`src/rtl/segment_swapper.sv`:
```
// segment_swapper
//   Splits a DATA_W word into NSEG = DATA_W/SEG_W segments and permutes them
//   per beat: pass, pairwise swap, reverse, or rotate-left by rot_amt.
//   There is one registered output stage behind a valid/ready interface.
//   A saturating counter tracks accepted beats whose mode is not pass.
//   Optional feature: define SEGSWAP_PARITY_EN to add out_parity, the even
//   parity of each output segment, registered together with out_data.
//   DATA_W must be a multiple of SEG_W, and NSEG must be even and >= 2.
//
//   Handshake: a beat moves on an edge where valid && ready are both high.
//   in_ready = !out_valid || out_ready, so the single output register can
//   refill in the same cycle that it drains. While out_valid is high and
//   out_ready is low, out_data/out_valid hold and nothing new is accepted.
module segment_swapper #(
  parameter int DATA_W = 32,
  parameter int SEG_W  = 4,
  parameter int CNT_W  = 16
) (
  input  logic                              clk,
  input  logic                              reset,
  input  logic                              in_valid,
  output logic                              in_ready,
  input  logic [DATA_W-1:0]                 in_data,
  input  logic [1:0]                        mode,
  input  logic [$clog2(DATA_W/SEG_W)-1:0]   rot_amt,
  output logic                              out_valid,
  input  logic                              out_ready,
  output logic [DATA_W-1:0]                 out_data,
  input  logic                              cnt_clr,
  output logic [CNT_W-1:0]                  beat_cnt
`ifdef SEGSWAP_PARITY_EN
  ,
  output logic [DATA_W/SEG_W-1:0]           out_parity
`endif
);

  localparam int NSEG = DATA_W / SEG_W;
  // NSEG >= 2 always, so $clog2 is at least 1 here.
  localparam int RW   = (NSEG > 2) ? $clog2(NSEG) : 1;
  localparam logic [CNT_W-1:0] CNT_MAX = '1;

  typedef enum logic [1:0] {
    MODE_PASS = 2'd0,
    MODE_PAIR = 2'd1,
    MODE_REV  = 2'd2,
    MODE_ROT  = 2'd3
  } mode_e;

  // Source segment that feeds output segment i under mode m.
  // For rotate-left by r: out[(i+r) mod NSEG] = in[i]. Equivalently,
  // out[i] = in[(i - r) mod NSEG]. Adding NSEG keeps the operand positive.
  function automatic int src_seg(input int i, input mode_e m, input int r);
    int s;
    s = i;
    case (m)
      MODE_PASS: s = i;
      MODE_PAIR: s = i ^ 1;
      MODE_REV:  s = NSEG - 1 - i;
      MODE_ROT:  s = (i + NSEG - r) % NSEG;
      default:   s = i;
    endcase
    return s;
  endfunction

  mode_e             mode_sel;
  logic [RW-1:0]     rot_amt_l;
  int                rot_r;
  logic [DATA_W-1:0] perm_data;
  logic              accept;
  logic              cnt_inc;

  logic              out_valid_d, out_valid_q;
  logic [DATA_W-1:0] out_data_d,  out_data_q;
  logic [CNT_W-1:0]  beat_cnt_d,  beat_cnt_q;

  assign mode_sel  = mode_e'(mode);
  assign rot_amt_l = rot_amt;

  assign in_ready  = !out_valid_q || out_ready;
  assign accept    = in_valid && in_ready;
  assign cnt_inc   = accept && (mode_sel != MODE_PASS) && (beat_cnt_q != CNT_MAX);

  // Segment permutation of the incoming word. Each output segment is built
  // as a mux over all input segments. Every select index is then a
  // constant, and no variable part-select is needed.
  always_comb begin
    rot_r     = int'(rot_amt_l) % NSEG;
    perm_data = '0;
    for (int i = 0; i < NSEG; i++) begin
      for (int j = 0; j < NSEG; j++) begin
        if (j == src_seg(i, mode_sel, rot_r)) begin
          perm_data[i*SEG_W +: SEG_W] = in_data[j*SEG_W +: SEG_W];
        end
      end
    end
  end

  // Next state for the output register and the permuted-beat counter.
  always_comb begin
    out_valid_d = out_valid_q;
    out_data_d  = out_data_q;
    beat_cnt_d  = beat_cnt_q;
    if (accept) begin
      out_valid_d = 1'b1;
      out_data_d  = perm_data;
    end else if (out_ready) begin
      out_valid_d = 1'b0;
    end
    // A clear wins over a same-cycle increment.
    if (cnt_clr) begin
      beat_cnt_d = '0;
    end else if (cnt_inc) begin
      beat_cnt_d = beat_cnt_q + CNT_W'(1);
    end
  end

  // State registers; a synchronous reset drops any beat that is held.
  always_ff @(posedge clk) begin
    if (reset) begin
      out_valid_q <= 1'b0;
      out_data_q  <= '0;
      beat_cnt_q  <= '0;
    end else begin
      out_valid_q <= out_valid_d;
      out_data_q  <= out_data_d;
      beat_cnt_q  <= beat_cnt_d;
    end
  end

  assign out_valid = out_valid_q;
  assign out_data  = out_data_q;
  assign beat_cnt  = beat_cnt_q;

`ifdef SEGSWAP_PARITY_EN
  logic [NSEG-1:0] perm_par;
  logic [NSEG-1:0] out_parity_d, out_parity_q;

  // Even-parity bit for each permuted segment.
  always_comb begin
    perm_par = '0;
    for (int i = 0; i < NSEG; i++) begin
      perm_par[i] = ^perm_data[i*SEG_W +: SEG_W];
    end
  end

  // Parity loads on the same accept as out_data and holds otherwise.
  always_comb begin
    out_parity_d = out_parity_q;
    if (accept) begin
      out_parity_d = perm_par;
    end
  end

  // Parity register.
  always_ff @(posedge clk) begin
    if (reset) begin
      out_parity_q <= '0;
    end else begin
      out_parity_q <= out_parity_d;
    end
  end

  assign out_parity = out_parity_q;
`endif

endmodule
```
`config.mk`:
```
export PLATFORM = ihp-sg13g2
export DESIGN_NAME = segment_swapper
export DESIGN_NICKNAME = d
export VERILOG_FILES = /design/src/rtl/segment_swapper.sv
export SDC_FILE = /design/constraint.sdc
export NUM_CORES = 1
export LEC_CHECK = 0
export BUFFER_PORTS_ARGS = -buffer_cell sg13g2_buf_1
export CAP_MARGIN = 20
export CORE_ASPECT_RATIO = 0.9
export CORE_MARGIN = 20
export CORE_UTILIZATION = 41
export DETAILED_ROUTE_END_ITERATION = 8
export GPL_TIMING_DRIVEN = 0
export PLACE_DENSITY = 0.61
export SYNTH_ARGS = -nofsm -noshare
export SYNTH_HDL_FRONTEND = slang
export SYNTH_SLANG_ARGS = --single-unit
```
`constraint.sdc`:
```
create_clock -name clk -period 2 [get_ports clk]
set_clock_uncertainty 0.1 [all_clocks]
set_input_delay 0.5 -clock clk [delete_from_list [all_inputs] [get_ports clk]]
set_output_delay 0.5 -clock clk [all_outputs]
set_load 0.005 [all_outputs]
```
==> results of run 1 <==
-- layer usage --
layer	wire (um)	GRT usage	up-vias
Metal1	-	-	2500
Metal2	10700	0.229	2467
Metal3	13000	0.193	507
Metal4	3280	0.0134	69
Metal5	547	0.00500	-
-- flip-flops by register name, summed over array words and instances (netlist names) --
register,cells
beat_cnt,16
out_data,32
out_valid,1
-- where the power goes --
| part | switching, uW | internal [uW] |
|---|---|---|
| clock | 282 | 342 |
| combinational | 328 | 196 |
| sequential | 16.8 | 1390 |
| total | 626 | 1930 |
-- logic make-up (layout without fill, tap and decap cells) --
group / count (synthesis) / in the layout / share of synthesized area
other: 1 / 49 / 0.000902
xor gates and xnor gates: 7 / 7 / 0.0126
muxes: 31 / 31 / 0.0749
DFF: 49 / 49 / 0.298
AOI/OAI and AO/OA: 172 / 172 / 0.248
and+or+nand+nor: 205 / 205 / 0.241
buffers and inverters: 131 / 257 / 0.124
-- tightest hold or removal path, stage by stage (launching register included) --
cell and delay, ns:
sg13g2_dfrbpq_1 0.18, sg13g2_inv_1 0.03, sg13g2_a221oi_1 0.06
-- metrics by stage --
stage                      util  cells
after floorplan               -    644
final                     0.501    770
after global placement    0.466    703
after global routing      0.501    770
after CTS                 0.498    766
after detailed placement  0.484    749
-- placed cells by master (no fill, tap or decap), types with 14 or more instances in the layout --
cell	count
sg13g2_a21oi_1	38
sg13g2_a221oi_1	66
sg13g2_a22oi_1	37
sg13g2_and2_1	24
sg13g2_buf_1	156
sg13g2_buf_2	35
sg13g2_buf_8	14
sg13g2_dfrbpq_1	49
sg13g2_inv_1	49
sg13g2_mux2_1	29
sg13g2_nand2_1	37
sg13g2_nand2b_1	14
sg13g2_nand3_1	33
sg13g2_nor2_1	29
sg13g2_o21ai_1	28
sg13g2_tiehi	49
-- area by class of cell --
class,count,area (sq um)
fill,1196,9450
multi-input combinational,415,4640
sequential,49,2400
timing repair buffer,110,826
buffer,88,771
tie,49,356
inverter,43,236
clock buffer,9,212
clock inverter,7,38.1
-- what timing repair did --
| action | CTS | global route |
|---|---|---|
| pin swaps | 1 | 1 |
| setup buffers | 1 | 4 |
| setup endpoints to repair | 21 | 16 |
| gates resized for setup | 10 | 8 |
-- path summary, 6_finish.rpt --
| check | cells past startpoint | from | to |
|---|---|---|---|
| worst min-delay path | 2 | out_data[16]$_SDFFE_PP0P_ | out_data[16]$_SDFFE_PP0P_ |
| worst min register to register | 2 | out_data[16]$_SDFFE_PP0P_ | out_data[16]$_SDFFE_PP0P_ |
| worst max register to register | 9 | out_valid$_SDFFE_PP0P_ | out_data[31]$_SDFFE_PP0P_ |
| worst max-delay path | 9 | rot_amt[2] | out_data[18]$_SDFFE_PP0P_ |
==> results list, run 1 <==
- The run finished with clean final reports.
* Category of the worst setup path launch point: input port
- The count of nets left with antenna violations once routing finished came out at 0.
- Top Ports: 92
- Critical path's slowest cell: sg13g2_nor2_1
- The final route contains 5543 vias.
* Cell type with the highest aggregate area in the netlist: sg13g2_dfrbpq_1
- Flop-to-flop setup slack: 0.23 ns
- Across every metal layer, demand over resource in global routing totals 0.109.
* Placed Area: 9160 sq um
- After the first detailed-routing iteration, the DRC count stood at 646.
- Cells taking the most area after synthesis: sg13g2_dfrbpq_1 30%, sg13g2_a221oi_1 12%, sg13g2_mux2_1 6.5%
* Final design area excluding fillers: 9480 sq um
- Design Power: 2560 uW
- Broken down by cell family, the worst path's largest delay share belongs to buffers and inverters.
- Number of clock sinks: 49
- Most frequent cells after synthesis: 66 x sg13g2_a221oi_1, 61 x sg13g2_buf_1, 49 x sg13g2_dfrbpq_1
- The area growth from synthesis to layout is 17.8%.
- Number of max-fanout violations in the final report: 0
- Worst Setup Slack, final: 0.0119 ns
- H-tree levels: 3
- Detailed-route DRC error count: 0
* Maximum clock frequency: 503 MHz
- At the later pin of the worst-skew pair, clock insertion delay measures 0.18 ns.
* Actual slew at the worst max-slew pin: 0.363 ns
* Leading register cell type out of synthesis: sg13g2_dfrbpq_1
- Summed over all layers, the routed wires come to 27500 um.
* Total power divided by cell area: 270 nW/um^2
- Warning count from the yosys run: 1
* Router iterations before antenna repair: 5
- The tree is rooted in a sg13g2_buf_8.
- Synthesis handed over a netlist of 596 instances.
- Number of endpoints failing setup at the final stage: 0
- Die Span Y: 173 um
- TritonCTS built the clock tree.
- Number of placement rows: 34
- The initial antenna violation count came to 0.
* Kind of capture point of the worst setup path: register
- The die is 188 um wide.
* CP bufs+invs: 4
* GPL Wtd Cong: 0.532
- Yosys top cell area share: 0.298
* Cell with the most instances on the worst path: sg13g2_buf_1
- Hold Path Class: reg2reg
* Share of the clock period used by the worst path: 0.994
* Number of synthesized register bits: 49
* Category of the critical setup timing path: in2reg
- Via count of the first global-routing pass: 5348
* Pins over their slew limit: 0
- After layout, the minimum clock period comes to 1.99 ns.
* Number of diodes added for antenna fixing: 0
- Sequential element share of the synthesized area: 0.298
- Critical-path maximum fanout: 8
- Before CTS, the worst setup slack after placement is -0.360 ns.
* Critical Path, Cell by Cell: buf_1, buf_2, buf_1, nand3_1, buf_1, nor2_1, a221oi_1, and2_1, a221oi_1
- Remaining Overflow, GRT: 0
- The floorplan step defined a core boundary enclosing 18900 sq um.
- Via/cell ratio: 7.20
* Final-report hold violation count: 0
* Headroom to the max-slew limit: 0.855
* Most common cell in the synthesized netlist: sg13g2_a221oi_1
* Initial core utilization: 0.425
* Wire length of the first global-routing pass: 39800 um
- WL per Instance: 35.7 um
- The flow inserted 0 tap cells.
- Detailed-placement wirelength estimate: 21200 um
* Full die area: 32500 sq um
- In this run the cell area of the synthesized design comes to 8050 sq um.
- The clock passes through at most 2 buffers.
- Hold timing on the final database bottoms out at a slack of 0.204 ns.
- Leakage power figure: 0.617 uW
- In this design, the stage delay of the slowest critical-path cell is 0.26 ns.
- Counting the buffers created by CTS gives 9.
* Count of unique library cells instantiated by Yosys: 34
- Data on the critical path is required at its endpoint by 1.92 ns.
- Share of cells above drive strength 1: 0.0818
- Data arrives at the worst endpoint at 1.91 ns.
* Reg clk slew, reported paths: 0.03 ns
- In this run the mean area of a mapped cell was 13.5 sq um.
- At the end of the flow, the number of nets in the layout was 807.
- Maximum number of pins on one net before global-route repair: 9
- The tool flagged a number of max-cap violations equal to 0.
* Number of port buffers: 59
* Number of hold-repair buffers added at the cts stage: 0
- Peak supply drop: 0.00438 V
- After routing, the total negative slack on setup checks comes to 0 ns.
Power figures use the tool's default switching activity.
==> inputs of run 2 (changes only) <==
--- a/config.mk
+++ b/config.mk
@@ -5,6 +5,7 @@
 export SDC_FILE = /design/constraint.sdc
 export NUM_CORES = 1
 export LEC_CHECK = 0
+export ABC_AREA = 1
 export BUFFER_PORTS_ARGS = -buffer_cell sg13g2_buf_1
 export CAP_MARGIN = 20
 export CORE_ASPECT_RATIO = 0.9
@@ -12,7 +13,7 @@
 export CORE_UTILIZATION = 41
 export DETAILED_ROUTE_END_ITERATION = 8
 export GPL_TIMING_DRIVEN = 0
-export PLACE_DENSITY = 0.61
+export PLACE_DENSITY = 0.62
 export SYNTH_ARGS = -nofsm -noshare
 export SYNTH_HDL_FRONTEND = slang
 export SYNTH_SLANG_ARGS = --single-unit
==> results list, run 2 <==
- Among all flip-flop cells after synthesis, the most frequent one is sg13g2_dfrbpq_1.
- Bufs on Longest Clock Path: 2 (unchanged)
- Flip-flop count of the largest register after layout: 32 (unchanged)
- Cell class contributing the biggest share of worst-path delay: simple AND/OR/NAND/NOR gates
* Category of the critical setup timing path: in2reg
- H-tree levels: 3 (unchanged)
* Kind of capture point of the worst setup path: register
* Maxcap violations: 0 (unchanged)
- The clock-pin slew of the registers on the worst-case setup and hold paths was 0.05 ns (+0.02 ns).
* Synth-to-layout area growth: 21.6%
- Pins over their slew limit: 0 (unchanged)
- The wire length per cell after detailed routing is 29.0 um (-19%).
- Headroom to the max-slew limit: 0.797 (-0.0580)
- The final layout net count is 793 (-1.7%).
- Sorting the synthesized cells by how often they occur yields 80 x sg13g2_nand2_1, 80 x sg13g2_nor2_1, 56 x sg13g2_inv_1.
- Clock Tree Root: sg13g2_buf_4
- Clock tree from TritonCTS: done
- Initial antenna violation count: 0 (unchanged)
* Number of DRC violations after detailed-routing iteration 0: 434 (-33%)
* Remaining Overflow, GRT: 0 (unchanged)
* Actual slew at the worst max-slew pin: 0.508 ns (+0.145 ns)
- The count of filler cells inserted in the layout is 1082 (-9.5%).
- The peak fanout along the critical path was 8 (unchanged).
* Number of endpoints failing setup at the final stage: 0 (unchanged)
* Via/cell ratio: 6.42 (-11%)
- Wire length of the first global-routing pass: 32200 um (-19%)
- The initial standard-cell utilization of the core was 0.423 (-0.00224).
* Die Span Y: 165 um (-4.8%)
- Final wirelength: 21900 um (-20%)
* Detailed-placement wirelength estimate: 16900 um (-20%)
- Outcome: finished, final reports clean
- The largest total area in the synthesized netlist belongs to sg13g2_dfrbpq_1.
* Post-route antenna net violation count: 0 (unchanged)
- Number of cells in the design after placement: 720 (-3.9%)
- The routability-driven placement congestion ratio came to 0.522 (-1.8%).
* Commonest non-fill, non-tap cells in the layout: 135 x sg13g2_buf_1, 80 x sg13g2_nor2_1, 74 x sg13g2_nand2_1
- Taps Inserted: 0 (unchanged)
* Main combinational cell family by area after synthesis: simple AND/OR/NAND/NOR gates
- Layout Cells excl Fill: 756 (-1.8%)
* Number of clock sinks: 49 (unchanged)
- The wire length on Metal2 is 9100 um (-15%).
- The remaining routing DRC violations was 0 (unchanged).
* Final worst path period need: 1.93 ns (-0.0551 ns)
- STA classifies the critical path startpoint as an input port.
* Number of synthesized register bits: 49 (unchanged)
- Final-report hold violation count: 0 (unchanged)
- CP bufs+invs: 4 (unchanged)
- Full die area: 29400 sq um (-9.5%)
* Maximum single-stage delay on the critical path: 0.17 ns (-0.09 ns)
* Critical Path AT: 1.94 ns (+0.03 ns)
* Maximum number of pins on one net before global-route repair: 9 (unchanged)
- Area of all sequential standard cells: 2400 sq um (+0.15%)
* Via count of the first global-routing pass: 4685 (-12%)
* Yosys top cell area share: 0.340 (+0.0414)
- Setup repair after global routing missed its margin: yes
- The die width came to 178 um (-4.9%).
- The number of buffers inserted during clock tree synthesis came to 9 (unchanged).
- Detailed-route via count: 4851 (-12%)
- Leakage power figure: 0.522 uW (-15%)
- The total negative slack for setup checks is 0 ns (unchanged).
* Netlist Area Pre-Place: 7070 sq um (-12%)
- Metal3 routed WL: 10600 um (-18%)
- The footprint of the multi-input gates came to 3930 sq um (-15%).
* Worst skew pair latency: 0.25 ns (+0.07 ns)
* Placeable Area: 16700 sq um (-12%)
- The achievable frequency came to 517 MHz (+2.8%).
- Top Ports: 92 (unchanged)
- Number of port buffers: 69 (+17%)
* Peak supply drop: 0.00342 V (-22%)
- The Metal4 routed wirelength is 1890 um (-42%).
* Total power divided by cell area: 265 nW/um^2 (-1.6%)
- The number of antenna cells inserted came to 0 (unchanged).
- The overall routing resource usage was 0.0986 (-0.0104).
- The total iterations of the first detailed-routing run came to 5 (unchanged).
- The required time of the critical path was 2.01 ns (+0.09 ns).
- Cells taking the most area after synthesis: sg13g2_dfrbpq_1 34%, sg13g2_nand2_1 8.2%, sg13g2_nor2_1 8.2%
- Leaving out fill and tap cells, the most frequent cell in the layout is sg13g2_buf_1.
* Share of the clock period used by the worst path: 0.967 (-0.0275)
- The average footprint of a synthesized cell is 12.3 sq um (-8.8%).
- Fraction of synthesized area in multiplexers: 0 (-0.0749)
- For this design, the slowest cell found on the critical path is sg13g2_nand3_1.
- Xor and xnor fraction of the mapped netlist area: 0.0103 (-0.00236)
- Count of unique library cells instantiated by Yosys: 31 (-8.8%)
- The compound-cell area share of the yosys netlist was 0.255 (+0.00666).
- Walking the worst path, the cells encountered are buf_1, nand3_1, o21ai_1, nor2b_2, nand2_2, inv_2, buf_4, buf_2, a22oi_1, nand4_1, nand2_1, a21oi_1.
- The area share of and/or/nand/nor cells after synthesis came to 0.283 (+0.0416).
* Warning count from the yosys run: 1 (unchanged)
* Number of placement rows: 32 (-5.9%)
* Number of max-fanout violations in the final report: 0 (unchanged)
* Sequential element share of the synthesized area: 0.340 (+0.0414)
- The number of cells produced by synthesis was 574 (-3.7%).
- The tightest min-delay check is of the reg2reg type.
- The worst hold slack across all endpoints was 0.201 ns (-0.00243 ns).
* Number of hold-repair buffers added at the cts stage: 0 (unchanged)
- The fraction of layout instances using a drive strength above 1 was 0.102 (+0.0200).
run 2: cell count changes after synthesis, moves of 13 or more:
cell             change
sg13g2_inv_1        +13
sg13g2_mux2_1       -29
sg13g2_nor2_1       +51
sg13g2_a221oi_1     -27
sg13g2_nand2_1      +42
sg13g2_and2_1       -19
sg13g2_buf_1        -28
sg13g2_a21oi_1      +13
run 2: layout make-up:
cell class | count | area share
multi-input cells | 414 | 0.457
tie cells | 49 | 0.0414
clock buffers | 9 | 0.0152
plain buffers | 50 | 0.0540
inverters | 60 | 0.0388
repair buffers | 118 | 0.110
clock inverters | 7 | 0.00443
flip-flops and latches | 49 | 0.280
run 2: per-stage QoR:
| step | power (uW) | setup slack (ns) | area (sq um) | utilization |
|---|---|---|---|---|
| after floorplan | 1680 | 0.275 | 7420 | - |
| after global placement | 1830 | -0.134 | 7920 | 0.474 |
| after detailed placement | 1850 | -0.360 | 8130 | 0.486 |
| after CTS | 2280 | 0.00273 | 8330 | 0.498 |
| after global routing | 2380 | -0.0420 | 8600 | 0.514 |
| final | 2280 | 0.0669 | 8600 | 0.514 |
run 2: final timing paths:
path	depth (start not counted)	endpoint	slack, ns	from
worst min register to register	2	beat_cnt[6]$_SDFFE_PP0P_	0.20	beat_cnt[6]$_SDFFE_PP0P_
worst min-delay path	2	beat_cnt[6]$_SDFFE_PP0P_	0.20	beat_cnt[6]$_SDFFE_PP0P_
worst max register to register	14	beat_cnt[9]$_SDFFE_PP0P_	0.15	beat_cnt[0]$_SDFFE_PP0P_
worst max-delay path	12	out_data[27]$_SDFFE_PP0P_	0.07	mode[1]
run 2: cells by family (layout without fill, tap and decap cells):
kind of cell / after synthesis / in the layout
XOR/XNOR: 5 / 5
AO/OA/AOI/OAI: 167 / 167
flip-flops: 49 / 49
other: 1 / 49
buffers and inverters: 110 / 244
AND/OR/NAND/NOR: 242 / 242
run 2: repair_timing:
| action | in CTS | in global routing |
|---|---|---|
| setup buffers | 2 | 18 |
| pin swaps | 1 | 12 |
| gates resized for setup | 8 | 28 |
| setup endpoints to repair | 23 | 37 |
run 2: worst min-delay path, delay by kind of cell, from the launching register on:
family                 cells  cell delay (ns)
AOI/OAI and AO/OA          1             0.05
DFF                        1             0.19
buffers and inverters      1             0.03
run 2: where the power goes:
part | total [uW] | internal [uW] | switching [uW]
sequential | 1410 | 1390 | 18.5
clock | 427 | 177 | 250
combinational | 444 | 149 | 295
run 2: layer usage:
metal	vias to the layer above	part of all wire	global-route usage
Metal4	40	0.086	0.00675
Metal5	-	0.015	0.00219
Metal1	2336	-	-
Metal3	318	0.48	0.173
Metal2	2157	0.42	0.217
